==> src/rtl/alu_seq_pkg.sv <==
// Shared opcode and FSM state types for the sequential ALU core.
// No logic of its own; latency n/a.
// Backpressure n/a.
package alu_seq_pkg;

    typedef enum logic [3:0] {
        OP_ADD   = 4'd0,
        OP_SUB   = 4'd1,
        OP_AND   = 4'd2,
        OP_OR    = 4'd3,
        OP_XOR   = 4'd4,
        OP_NOT   = 4'd5,
        OP_ADC   = 4'd6,
        OP_SBB   = 4'd7,
        OP_SHL   = 4'd8,
        OP_SHR   = 4'd9,
        OP_SAR   = 4'd10,
        OP_ROL   = 4'd11,
        OP_MUL   = 4'd12,
        OP_PASS  = 4'd13,
        OP_RSV14 = 4'd14,
        OP_RSV15 = 4'd15
    } alu_op_e;

    typedef enum logic [1:0] {
        IDLE = 2'd0,
        EXEC = 2'd1,
        DONE = 2'd2
    } state_e;

    // Shift/rotate opcodes share the one-bit-per-cycle datapath.
    function automatic logic is_shift(input alu_op_e op);
        return (op == OP_SHL) || (op == OP_SHR) || (op == OP_SAR) || (op == OP_ROL);
    endfunction

endpackage

==> src/rtl/alu_iter_unit.sv <==
// Iterative shifter / shift-add multiplier, one bit per cycle, owns the step counter.
// Latency: shift amount (or WIDTH for MUL) cycles after start; done_o flags the final step.
// No backpressure: once started it runs to completion; the caller holds the result.
module alu_iter_unit
    import alu_seq_pkg::*;
#(
    parameter int WIDTH = 8
) (
    input  logic             clk,
    input  logic             rst,
    input  logic             start_i,
    input  alu_op_e          op_i,
    input  logic [WIDTH-1:0] a_i,
    input  logic [WIDTH-1:0] b_i,
    output logic             done_o,
    output logic [WIDTH-1:0] res_hi_o,
    output logic [WIDTH-1:0] res_lo_o,
    output logic             last_out_o
);

    localparam int SHW = $clog2(WIDTH);
    localparam int CW  = $clog2(WIDTH + 1);
    localparam logic [CW-1:0] CNT_MUL = CW'(WIDTH);
    localparam logic [CW-1:0] CNT_ONE = CW'(1);

    alu_op_e          op_q;
    logic [WIDTH-1:0] lo_q, lo_d;
    logic [WIDTH-1:0] hi_q, hi_d;
    logic [WIDTH-1:0] mcand_q;
    logic [CW-1:0]    cnt_q;
    logic             busy_q;
    logic             out_bit;
    logic [WIDTH:0]   mul_sum;

    // One step of the selected operation, computed from the current working registers.
    always_comb begin
        lo_d    = lo_q;
        hi_d    = hi_q;
        out_bit = 1'b0;
        mul_sum = {1'b0, hi_q} + (lo_q[0] ? {1'b0, mcand_q} : {(WIDTH+1){1'b0}});
        case (op_q)
            OP_SHL: begin
                out_bit = lo_q[WIDTH-1];
                lo_d    = {lo_q[WIDTH-2:0], 1'b0};
            end
            OP_SHR: begin
                out_bit = lo_q[0];
                lo_d    = {1'b0, lo_q[WIDTH-1:1]};
            end
            OP_SAR: begin
                out_bit = lo_q[0];
                lo_d    = {lo_q[WIDTH-1], lo_q[WIDTH-1:1]};
            end
            OP_ROL: begin
                out_bit = lo_q[WIDTH-1];
                lo_d    = {lo_q[WIDTH-2:0], lo_q[WIDTH-1]};
            end
            OP_MUL: begin
                // Multiplier sits in lo and drains out the bottom as the product fills in.
                hi_d = mul_sum[WIDTH:1];
                lo_d = {mul_sum[0], lo_q[WIDTH-1:1]};
            end
            default: ;
        endcase
    end

    // Capture operands on start, then advance one step per cycle until the count expires.
    always_ff @(posedge clk or posedge rst) begin
        if (rst) begin
            op_q    <= OP_ADD;
            lo_q    <= '0;
            hi_q    <= '0;
            mcand_q <= '0;
            cnt_q   <= '0;
            busy_q  <= 1'b0;
        end else if (start_i) begin
            op_q    <= op_i;
            lo_q    <= a_i;
            hi_q    <= '0;
            mcand_q <= b_i;
            cnt_q   <= (op_i == OP_MUL) ? CNT_MUL : CW'(b_i[SHW-1:0]);
            busy_q  <= 1'b1;
        end else if (busy_q) begin
            lo_q  <= lo_d;
            hi_q  <= hi_d;
            cnt_q <= cnt_q - CNT_ONE;
            if (cnt_q == CNT_ONE) begin
                busy_q <= 1'b0;
            end
        end
    end

    // The final step's result is presented combinationally so the caller registers it that same edge.
    assign done_o     = busy_q && (cnt_q == CNT_ONE);
    assign res_lo_o   = lo_d;
    assign res_hi_o   = hi_d;
    assign last_out_o = out_bit;

endmodule

==> src/rtl/alu_seq_core.sv <==
// Handshaked ALU: one-cycle ops plus iterative shifts/multiply, with a stored carry for ADC/SBB chains.
// Latency: 1 cycle for simple ops and zero shifts, n+1 for shift by n, WIDTH+1 for MUL.
// Result is held stable while Out_Valid & !Out_Ready; In_Ready drops during EXEC and stalled output.
module alu_seq_core
    import alu_seq_pkg::*;
#(
    parameter int WIDTH = 8
) (
    input  logic             clk,
    input  logic             rst,
    input  logic             In_Valid,
    output logic             In_Ready,
    input  logic [WIDTH-1:0] A,
    input  logic [WIDTH-1:0] B,
    input  logic [3:0]       Alu_Sel,
    output logic             Out_Valid,
    input  logic             Out_Ready,
    output logic [WIDTH-1:0] Alu_Out,
    output logic [WIDTH-1:0] Alu_Out_Hi,
    output logic             Carry,
    output logic             Zero,
    output logic             Negative,
    output logic             Overflow,
    output logic             Illegal
);

    localparam int SHW = $clog2(WIDTH);
    localparam int MSB = WIDTH - 1;

    state_e           state_q, state_d;
    alu_op_e          op_in;
    logic             accept, go_iter, iter_start;
    logic             iter_done, iter_last;
    logic [WIDTH-1:0] iter_hi, iter_lo;

    logic             out_vld_q, carry_q, zero_q, neg_q, ovf_q, ill_q, mul_q;
    logic [WIDTH-1:0] res_q, res_hi_q;

    logic [WIDTH:0]   sum;
    logic [WIDTH-1:0] r1;
    logic             c1, v1, ill1;

    assign op_in    = alu_op_e'(Alu_Sel);
    assign go_iter  = (op_in == OP_MUL) || (is_shift(op_in) && (B[SHW-1:0] != '0));
    assign In_Ready = ((state_q == IDLE) && !out_vld_q) ||
                      (out_vld_q && Out_Ready && (state_q != EXEC));
    assign accept   = In_Valid && In_Ready;

    // Single-cycle datapath; zero-distance shifts pass A through and keep the stored carry.
    always_comb begin
        sum  = '0;
        r1   = '0;
        c1   = carry_q;
        v1   = 1'b0;
        ill1 = 1'b0;
        case (op_in)
            OP_ADD, OP_ADC: begin
                sum = {1'b0, A} + {1'b0, B} +
                      ((op_in == OP_ADC) ? {{WIDTH{1'b0}}, carry_q} : {(WIDTH+1){1'b0}});
                r1  = sum[WIDTH-1:0];
                c1  = sum[WIDTH];
                v1  = (A[MSB] == B[MSB]) && (r1[MSB] != A[MSB]);
            end
            OP_SUB, OP_SBB: begin
                sum = {1'b0, A} - {1'b0, B} -
                      ((op_in == OP_SBB) ? {{WIDTH{1'b0}}, carry_q} : {(WIDTH+1){1'b0}});
                r1  = sum[WIDTH-1:0];
                c1  = sum[WIDTH];
                v1  = (A[MSB] != B[MSB]) && (r1[MSB] != A[MSB]);
            end
            OP_AND:  r1 = A & B;
            OP_OR:   r1 = A | B;
            OP_XOR:  r1 = A ^ B;
            OP_NOT:  r1 = ~A;
            OP_PASS: r1 = A;
            OP_SHL, OP_SHR, OP_SAR, OP_ROL: r1 = A;
            OP_MUL:  r1 = '0;
            default: ill1 = 1'b1;
        endcase
    end

    // FSM next-state: back-to-back accepts from DONE keep throughput at one per cycle.
    always_comb begin
        state_d    = state_q;
        iter_start = accept && go_iter;
        case (state_q)
            IDLE: if (accept) state_d = go_iter ? EXEC : DONE;
            EXEC: if (iter_done) state_d = DONE;
            DONE: if (Out_Ready) state_d = accept ? (go_iter ? EXEC : DONE) : IDLE;
            default: state_d = IDLE;
        endcase
    end

    // FSM state register.
    always_ff @(posedge clk or posedge rst) begin
        if (rst) begin
            state_q <= IDLE;
        end else begin
            state_q <= state_d;
        end
    end

    // Result/flag registers; the Carry output register doubles as the stored carry.
    always_ff @(posedge clk or posedge rst) begin
        if (rst) begin
            out_vld_q <= 1'b0;
            res_q     <= '0;
            res_hi_q  <= '0;
            carry_q   <= 1'b0;
            zero_q    <= 1'b0;
            neg_q     <= 1'b0;
            ovf_q     <= 1'b0;
            ill_q     <= 1'b0;
            mul_q     <= 1'b0;
        end else if (accept && !go_iter) begin
            out_vld_q <= 1'b1;
            res_q     <= r1;
            res_hi_q  <= '0;
            carry_q   <= c1;
            zero_q    <= (r1 == '0);
            neg_q     <= r1[MSB];
            ovf_q     <= v1;
            ill_q     <= ill1;
        end else if (accept) begin
            out_vld_q <= 1'b0;
            mul_q     <= (op_in == OP_MUL);
        end else if ((state_q == EXEC) && iter_done) begin
            out_vld_q <= 1'b1;
            res_q     <= iter_lo;
            res_hi_q  <= mul_q ? iter_hi : '0;
            carry_q   <= mul_q ? (iter_hi != '0) : iter_last;
            zero_q    <= mul_q ? ({iter_hi, iter_lo} == '0) : (iter_lo == '0);
            neg_q     <= iter_lo[MSB];
            ovf_q     <= mul_q && (iter_hi != '0);
            ill_q     <= 1'b0;
        end else if (out_vld_q && Out_Ready) begin
            out_vld_q <= 1'b0;
        end
    end

    alu_iter_unit #(
        .WIDTH(WIDTH)
    ) u_iter (
        .clk       (clk),
        .rst       (rst),
        .start_i   (iter_start),
        .op_i      (op_in),
        .a_i       (A),
        .b_i       (B),
        .done_o    (iter_done),
        .res_hi_o  (iter_hi),
        .res_lo_o  (iter_lo),
        .last_out_o(iter_last)
    );

    assign Out_Valid  = out_vld_q;
    assign Alu_Out    = res_q;
    assign Alu_Out_Hi = res_hi_q;
    assign Carry      = carry_q;
    assign Zero       = zero_q;
    assign Negative   = neg_q;
    assign Overflow   = ovf_q;
    assign Illegal    = ill_q;

endmodule

==> config.mk <==
export PLATFORM = ihp-sg13g2
export DESIGN_NAME = alu_seq_core
export DESIGN_NICKNAME = d
export VERILOG_FILES = /design/src/rtl/alu_seq_pkg.sv /design/src/rtl/alu_iter_unit.sv /design/src/rtl/alu_seq_core.sv
export SDC_FILE = /design/constraint.sdc
export NUM_CORES = 1
export LEC_CHECK = 0
export BUFFER_PORTS_ARGS = -buffer_cell sg13g2_buf_2
export CORE_ASPECT_RATIO = 1.1
export CORE_MARGIN = 20
export CORE_UTILIZATION = 55
export DETAILED_ROUTE_END_ITERATION = 8
export HOLD_SLACK_MARGIN = 0.12
export PLACE_DENSITY = 0.75
export SYNTH_ARGS = -nofsm -noshare
export SYNTH_HDL_FRONTEND = slang
export SYNTH_SLANG_ARGS = --single-unit
export TNS_END_PERCENT = 20
==> constraint.sdc <==
create_clock -name clk -period 5 [get_ports clk]
set_input_delay 0.25 -clock clk [delete_from_list [all_inputs] [get_ports clk]]
set_output_delay 0.25 -clock clk [all_outputs]
set_load 0.005 [all_outputs]
==> impl_metrics.csv, run 1 <==
group,metric,value,unit
cts,root_buffer,"buf_4",
yosys,ys_seq_area_share,31.5,%
placement,dp_hpwl,16500,µm
sta,max-slew-margin-rel,83.1,%
drt,firstDrtPassIters,4,
cts,path_clk_slew,0.03,ns
sta,tightest_slew,0.424,ns
worst_hold_path,holdCritPathClass,"in2reg",
flow_run,cap_violations,0,
drt,ant_nets,0,
yosys,synth_fp_nets,727,
drt,drtIter0Drc,487,
cts,clk_latency,0.33,ns
die,die_w,161,µm
run_status,status,"complete, but fails checks",
cts,clk_path_buf_depth,2,
pwr,power.leakage,411,nW
cts,post-cts-setup-buffer-count,0,
placement,dp_cells,741,
final_layout,fillers,883,
global_routing,grt_pass1_wl,32200,µm
sta,drv_fanout,1,
drt,vias,5303,
cts,cts_sinks,57,
placement,place_congestion,0.489,
final_layout,n_antenna_cell,0,
die,coreArea,15500,µm²
yosys,yosysWarnings,1,
yosys,synth_cell_types,35,
cts,cts_tree,"done",
pwr,power,2.26,mW
final_layout,drive_above_1_share,9.78,%
die,dieHeight,173,µm
run_status,violations,"fanout limit",
cts,h-tree-depth,4,
setup_path,start_kind,"flop",
die,taps,0,
yosys,netlist_instances,703,
sta,fin_skew,0.00374,ns
yosys,syn_area,8880,µm²
global_routing,grt-ovfl-total,0,
setup_path,required,5.21,ns
sta,slew_viol_final,0,
die,rows,34,
die,initial_core_util,57.1,%
pwr,irDropWorstVdd,7.66,mV
cts,hold_buffers,1,
sta,setup_viol,0,
drt,vias_per_cell,6.91,
placement,port_buffers,46,
sta,hold_violations,0,
yosys,synth_seq_cells,57,
drt,wl_per_cell,27.0,µm
setup_path,crit_path_max_fanout,7,
global_routing,antenna_found_initial,0,
cts,cts_buffers,17,
yosys,synth_area_per_cell,12.6,µm²
setup_path,worstPathArrival,2.43,ns
sta,period_minus_slack,2.23,ns
final_layout,syn2layout_area_growth,8.48,%
die,die_area,27900,µm²
sta,finalCritPeriodShare,44.5,%
pwr,p_per_area,234,nW/µm²
global_routing,grt_use_total,9.94,%
final_layout,stdcell_count,767,
final_layout,fin_nets,786,
global_routing,grt_max_degree,17,
cts,cts_resized,0,
sta,fmax,0.449,GHz
setup_path,crit_type,"reg2reg",
sta,fin_tns_setup,0,ns
drt,drt-total-wl,20700,µm
final_layout,fin_util,62.0,%
setup_path,endpoint_kind,"flop",
die,io_pins,47,
sta,rsz0062_at_grt,"false",
global_routing,grt_pass1_vias,4861,
drt,drc,0,
through the flow:
stage	hold slack (ns)	worst slack [ns]	instance area (µm²)
floorplan	0.270	3.28	8880
global placement	0.273	2.82	9170
detailed placement	0.278	2.78	9170
CTS	0.125	2.82	9610
global route	0.132	2.56	9630
finish	0.147	2.77	9630
registers in the layout, summed over array words and instances (netlist names), 2 cells and up:
register        flops
Alu_Out_Hi          8
u_iter.hi_q         8
u_iter.lo_q         8
u_iter.mcand_q      8
Alu_Out             7
u_iter.cnt_q        4
u_iter.op_q         4
state_q             2
where the power goes:
part           switching [mW]  total [mW]  internal [mW]
Combinational           0.526       0.880          0.354
Sequential              0.125       0.994          0.869
Clock                   0.139       0.384          0.245
cell type report:
cell class | instances | area [µm²] | share of cell area (%)
Timing Repair Buffer | 104 | 856 | 8.89
Sequential cell | 57 | 2790 | 29.0
Clock inverter | 7 | 38.1 | 0.396
Clock buffer | 17 | 392 | 4.07
Inverter | 33 | 180 | 1.87
Multi-Input combinational cell | 549 | 5370 | 55.8
cell families (layout without fill, tap and decap cells):
group / count (synthesis) / count (layout) / synth area share [%]
simple gates: 312 / 312 / 30.9
flops: 57 / 57 / 31.5
mux: 21 / 21 / 4.31
xor+xnor: 15 / 15 / 2.45
buf+inv: 97 / 161 / 8.03
compound gates: 201 / 201 / 22.9
synthesized netlist by cell type:
master / count / area (µm²)
nor3_1: 22 / 200
a22oi_1: 24 / 260
nor2_1: 63 / 457
xor2_1: 4 / 58.1
nand3_1: 26 / 236
o21ai_1: 95 / 862
dfrbpq_1: 57 / 2790
mux2_2: 1 / 20.0
and3_1: 4 / 50.8
and3_2: 1 / 12.7
nor4_2: 4 / 87.1
a21o_1: 12 / 152
buf_4: 2 / 29.0
nor2_2: 3 / 32.7
nand4_1: 14 / 152
or3_1: 4 / 50.8
nand2b_1: 22 / 200
a21oi_1: 48 / 435
a221oi_1: 22 / 319
or2_1: 10 / 90.7
inv_1: 33 / 180
nand2_1: 75 / 544
xnor2_1: 11 / 160
nand2_2: 1 / 10.9
nor3_2: 1 / 16.3
nor2b_2: 1 / 12.7
nor4_1: 5 / 54.4
buf_2: 12 / 109
and2_1: 21 / 191
buf_1: 48 / 348
buf_8: 2 / 47.2
mux2_1: 20 / 363
or4_1: 4 / 58.1
nand3b_1: 1 / 12.7
nor2b_1: 30 / 272
worst paths after layout:
path / start / endpoint / slack, ns / cells past startpoint
setup reg to reg: u_iter.hi_q[0] / Overflow / 2.77 / 10
max in group asynchronous: rst / u_iter.mcand_q[1] / 4.03 / 5
setup / recovery: u_iter.hi_q[0] / Overflow / 2.77 / 10
min in group asynchronous: rst / Alu_Out_Hi[6] / 0.18 / 2
hold / removal: A[6] / u_iter.lo_q[6] / 0.15 / 3
hold reg to reg: Alu_Out_Hi[7] / Alu_Out_Hi[7] / 0.28 / 2
cells in the final DEF, fill, tap and decap left out:
cell           instances
and2_1                21
a22oi_1               24
buf_2                 46
inv_1                 40
nand3_1               26
nand2b_1              22
nand4_1               14
nor2b_2                1
buf_8                 16
buf_4                  1
a21oi_1               48
nor4_2                 4
nor2b_1               30
mux2_1                20
xor2_1                 4
nor3_1                22
xnor2_1               11
buf_1                 56
and3_2                 1
dlygate4sd3_1          2
or4_1                  4
nand3b_1               1
or3_1                  4
o21ai_1               95
and3_1                 4
dfrbpq_1              57
nor4_1                 5
nand2_1               75
a221oi_1              22
mux2_2                 1
nor2_2                 3
nor2_1                63
nand2_2                1
or2_1                 10
a21o_1                12
nor3_2                 1
worst max-delay path, cell delays in order (launching register included):
cell,delay (ns)
dfrbpq_1,0.24
a21o_1,0.17
a221oi_1,0.38
nand2b_1,0.20
and2_1,0.11
a221oi_1,0.09
o21ai_1,0.27
nand4_1,0.19
nor4_2,0.26
nand2b_1,0.15
nand3_1,0.07
per-layer routing:
layer	global-route usage, %	wire length [µm]	vias to the layer above
Metal5	0	45	-
Metal4	0.160	1370	6
Metal3	13.2	7940	226
Metal1	-	-	2621
Metal2	28.1	11400	2450
(Power assumes the default switching activity.)
==> run 2: changes to the inputs <==
==> constraint.sdc (replaced) <==
create_clock -name clk -period 2.1 [get_ports clk]
set_input_delay 0.105 -clock clk [delete_from_list [all_inputs] [get_ports clk]]
set_output_delay 0.105 -clock clk [all_outputs]
set_load 0.005 [all_outputs]
==> impl_metrics.csv, run 2 (same netlist as run 1, synthesis figures left out) <==
group,metric,value,unit
worst_hold_path,holdCritPathClass,"in2reg",
die,coreArea,15500,µm²
drt,wl_per_cell,26.6,µm
sta,slew_viol_final,0,
cts,cts_sinks,57,
setup_path,regToRegStartpoint,"u_iter.mcand_q[0]",
final_layout,layout_common_cells,"o21ai_1 (95), buf_1 (79), nand2_1 (75), nor2_1 (63), dfrbpq_1 (57)",
drt,ant_nets,0,
placement,place_congestion,0.497,
cts,h-tree-depth,4,
die,initial_core_util,57.1,%
die,die_w,161,µm
sta,fmax,0.481,GHz
final_layout,stdcell_count,802,
pwr,p_int,3.57,mW
setup_path,endpoint_kind,"flop",
placement,dp_slack,0.0416,ns
global_routing,grt_use_total,10.1,%
drt,drt-total-wl,21300,µm
global_routing,grt_max_degree,17,
cts,cts_buffers,17,
final_layout,n_antenna_cell,0,
setup_path,crit_type,"reg2reg",
sta,fin_tns_setup,0,ns
sta,period_minus_slack,2.08,ns
cts,cts_tree,"done",
pwr,switchingPower,1.91,mW
die,dieHeight,173,µm
final_layout,final_common_cell,"o21ai_1",
drt,firstDrtPassIters,4,
pwr,switching_share,34.9,%
sta,max-slew-margin-rel,83.6,%
run_status,status,"complete, but fails checks",
setup_path,crit_path_max_fanout,6,
die,io_pins,47,
final_layout,final_area,9980,µm²
final_layout,syn2layout_area_growth,12.4,%
sta,hold_violations,0,
sta,drv_fanout,1,
sta,setup_viol,0,
drt,vias,5626,
global_routing,grt_pass1_wl,32900,µm
sta,worst_slack,0.0190,ns
cts,clk_path_buf_depth,2,
placement,dp_hpwl,16900,µm
pwr,pwr-share-seq,43.2,%
global_routing,grt-ovfl-total,0,
setup_path,start_kind,"flop",
cts,path_clk_slew,0.03,ns
setup_path,r2r_slack,0.02,ns
final_layout,fin_nets,821,
sta,tightest_slew,0.411,ns
drt,vias_per_cell,7.01,
cts,clk_latency,0.33,ns
final_layout,drive_above_1_share,10.1,%
flow_run,cap_violations,0,
sta,finalCritPeriodShare,99.1,%
pwr,power_frac_clock,16.5,%
global_routing,grt_pass1_vias,5018,
worst_hold_path,min_path_cells,4,
die,die_area,27900,µm²
drt,drc,0,
pwr,power,5.48,mW
placement,placed_area,9280,µm²
placement,dp_cells,756,
pwr,irDropWorstVdd,19.4,mV
placement,port_buffers,46,
cts,root_buffer,"buf_4",
global_routing,antenna_found_initial,0,
setup_path,reg2reg_to,"Zero",
setup_path,required,2.31,ns
run_status,violations,"fanout limit",
pwr,p_per_area,550,nW/µm²
setup_path,worstPathArrival,2.29,ns
setup_path,r2r_cells,11,
die,rows,34,
die,taps,0,
pwr,power.leakage,403,nW
worst_hold_path,hold_end,"u_iter.lo_q[0]",
pwr,comb_power_share,40.3,%
worst_hold_path,worstHoldStart,"A[0]",
sta,rsz0062_at_grt,"true",
sta,fin_skew,0.00261,ns
drt,drtIter0Drc,412,
run 2: cell types whose count changed in the layout (fill, tap and decap cells not counted), sizes merged:
cell / previous run / this run
dlygate4sd3: 2 / 10
buf: 119 / 146
run 2: timing repair:
item	CTS	global route
endpoints found under the setup margin	0	3
hold endpoints to repair	12	0
setup buffers	0	12
resized for setup	0	2
hold buffers	10	0
run 2: worst max-delay path by stage:
stage / startpoint / to / slack, ns / cells after the start
after floorplan: u_iter.hi_q[0] / Overflow / 0.38 / 12
after global placement: u_iter.mcand_q[0] / Overflow / 0.16 / 10
after detailed placement: u_iter.mcand_q[0] / Overflow / 0.04 / 10
after CTS: u_iter.mcand_q[0] / Overflow / 0.05 / 10
after global routing: u_iter.mcand_q[0] / Zero / -0.08 / 11
final: u_iter.mcand_q[0] / Zero / 0.02 / 11
run 2: power groups by stage:
stage	registers (mW)	clock network, mW	logic, mW
2_1_floorplan	2.22	0	1.64
3_3_place_gp	2.35	0	2.02
3_5_place_dp	2.37	0	2.09
4_1_cts	2.36	0.918	2.11
5_1_grt	2.40	0.966	2.43
6_report	2.37	0.907	2.21
run 2: stage by stage:
step	hold WS, ns	utilization (%)
2_1_floorplan	0.201	-
3_3_place_gp	0.276	59.7
3_5_place_dp	0.276	59.7
4_1_cts	0.123	63.5
5_1_grt	0.129	64.2
6_report	0.127	64.2
run 2: final cells by class:
cell class              count  area, µm²
multi-input cells         549       5380
clock buffers              17        392
inverters                  33        180
flip-flops and latches     57       2790
fillers                   826       5570
clock inverters             7       38.1
repair buffers            139       1190
run 2: layer usage:
metal	share of wire [%]	routed length, µm	GRT usage (%)
Metal3	38	8090	13.2
Metal4	10	2180	1.04
Metal5	0.0094	2	0
Metal2	52	11000	27.8
run 2: worst max-delay path, cell delays in order, from the launching register on:
cell	delay [ns]
dfrbpq_1	0.22
a21o_1	0.16
a221oi_1	0.36
nor2_2	0.11
a221oi_1	0.23
nor2b_2	0.10
mux2_1	0.15
mux2_2	0.19
nor4_2	0.18
buf_1	0.14
o21ai_1	0.06
nand3_1	0.05
==> run 3: changes to the inputs <==
--- a/config.mk
+++ b/config.mk
@@ -8,10 +8,9 @@
 export BUFFER_PORTS_ARGS = -buffer_cell sg13g2_buf_2
 export CORE_ASPECT_RATIO = 1.1
 export CORE_MARGIN = 20
-export CORE_UTILIZATION = 55
+export CORE_UTILIZATION = 43
 export DETAILED_ROUTE_END_ITERATION = 8
 export HOLD_SLACK_MARGIN = 0.12
-export PLACE_DENSITY = 0.75
 export SYNTH_ARGS = -nofsm -noshare
 export SYNTH_HDL_FRONTEND = slang
 export SYNTH_SLANG_ARGS = --single-unit
==> impl_metrics.csv, run 3 (same netlist as run 1, synthesis figures left out) <==
group,metric,value,unit
drt,wl_per_cell,27.0,µm
final_layout,final_common_cell,"o21ai_1",
die,die_w,177,µm
die,io_pins,47,
placement,port_buffers,46,
die,rows,39,
setup_path,r2r_slack,0.08,ns
final_layout,syn2layout_area_growth,16.7,%
setup_path,reg2reg_to,"Carry",
flow_run,cap_violations,0,
cts,cts_tree,"done",
drt,drtIter0Drc,400,
run_status,violations,"fanout limit",
setup_path,crit_type,"reg2reg",
global_routing,grt-ovfl-total,0,
die,taps,0,
drt,drc,0,
sta,slew_viol_final,0,
global_routing,grt_pass1_wl,33300,µm
drt,highest_layer,"Metal5",
final_layout,fin_nets,822,
sta,finalCritPeriodShare,96.4,%
global_routing,grt_use_total,8.59,%
final_layout,drive_above_1_share,11.7,%
placement,place_congestion,0.499,
setup_path,start_kind,"flop",
final_layout,fillers,1220,
sta,tightest_slew,0.354,ns
global_routing,antenna_found_initial,0,
pwr,power,6.17,mW
sta,hold_violations,0,
final_layout,stdcell_count,803,
sta,max-slew-margin-rel,85.9,%
global_routing,grt_max_degree,17,
setup_path,required,2.22,ns
drt,vias,5522,
pwr,irDropWorstVdd,21.6,mV
sta,drv_fanout,1,
drt,wl_metal4,1720,µm
setup_path,crit_end,"Carry",
sta,whs,0.153,ns
pwr,power.leakage,666,nW
placement,dp_hpwl,17300,µm
setup_path,endpoint_kind,"flop",
sta,setup_viol,0,
die,die_area,33800,µm²
setup_path,regToRegStartpoint,"u_iter.hi_q[0]",
drt,firstDrtPassIters,4,
cts,path_clk_slew,0.03,ns
cts,h-tree-depth,4,
drt,ant_nets,0,
die,coreArea,20200,µm²
drt,drt-total-wl,21700,µm
setup_path,crit_start,"u_iter.hi_q[0]",
sta,fin_skew,0.00356,ns
cts,cts_buffers,17,
setup_path,r2r_cells,13,
final_layout,fin_util,51.4,%
die,dieHeight,191,µm
sta,fin_tns_setup,0,ns
drt,vias_per_cell,6.88,
sta,fmax,0.494,GHz
placement,dp_cells,760,
cts,cts_sinks,57,
global_routing,grt_pass1_vias,4983,
drt,wl_metal3,8620,µm
setup_path,crit_path_max_fanout,6,
cts,clk_latency,0.29,ns
setup_path,worstPathArrival,2.15,ns
run_status,status,"complete, but fails checks",
final_layout,n_antenna_cell,0,
cts,clk_path_buf_depth,2,
pwr,p_per_area,595,nW/µm²
sta,period_minus_slack,2.02,ns
final_layout,layout_common_cells,"o21ai_1 (95), buf_1 (76), nand2_1 (74), nor2_1 (63), buf_2 (56)",
worst_hold_path,holdCritPathClass,"in2reg",
die,initial_core_util,44.0,%
drt,wl_metal2,11300,µm
cts,root_buffer,"buf_8",
==> run 3: cell types whose count changed in the layout (fill, tap and decap cells not counted), sizes merged <==
cell,delta
buf,+4
dlygate4sd3,-3
==> run 3: final cells by class <==
type | instances | area, µm² | share of cell area [%]
Clock buffer | 17 | 749 | 7.23
Multi-Input combinational cell | 549 | 5400 | 52.1
Clock inverter | 7 | 38.1 | 0.368
Inverter | 33 | 180 | 1.73
Timing Repair Buffer | 140 | 1200 | 11.6
Sequential cell | 57 | 2800 | 27.0
==> run 3: timing repair <==
action,in CTS,in global routing
endpoints found under the setup margin,0,3
hold buffers,7,0
hold endpoints to repair,9,0
setup buffers,0,12
resized for setup,0,11
==> run 3: worst min-delay path by stage <==
stage,endpoint,slack [ns],startpoint,cells past startpoint
after floorplan,u_iter.lo_q[6],0.20,A[6],2
after global placement,Alu_Out_Hi[4],0.27,Alu_Out_Hi[4],2
after detailed placement,Alu_Out_Hi[4],0.28,Alu_Out_Hi[4],2
after CTS,u_iter.lo_q[2],0.13,A[2],4
after global routing,u_iter.lo_q[2],0.15,A[2],4
final,u_iter.lo_q[2],0.15,A[2],4
==> run 3: power breakdown <==
| part | switching [mW] | internal [mW] |
|---|---|---|
| clock network | 0.432 | 1.15 |
| logic | 1.29 | 0.937 |
| registers | 0.284 | 2.08 |
| total | 2.01 | 4.16 |
==> run 3: critical path, cell delays in order, from the launching register on <==
cell and delay (ns):
dfrbpq_2 0.19, buf_8 0.08, and3_2 0.15, a221oi_1 0.05, buf_2 0.13, buf_1 0.08, o21ai_1 0.09, a21oi_1 0.10
a21o_1 0.12, a221oi_1 0.14, buf_2 0.13, nand4_1 0.16, nor4_2 0.25, a221oi_1 0.20
==> run 3: per-layer routing <==
layer / GRT usage (%) / up-vias
Metal1: - / 2695
Metal2: 23.3 / 2542
Metal4: 0.457 / 7
Metal5: 0 / -
Metal3: 12.0 / 278
==> run 3: per-stage QoR <==
step	worst slack [ns]	cell area, µm²
floorplan	0.380	8880
global route	-0.0343	10400
finish	0.0750	10400
CTS	0.00698	10200
detailed placement	0.0471	9320
global placement	0.0434	9320
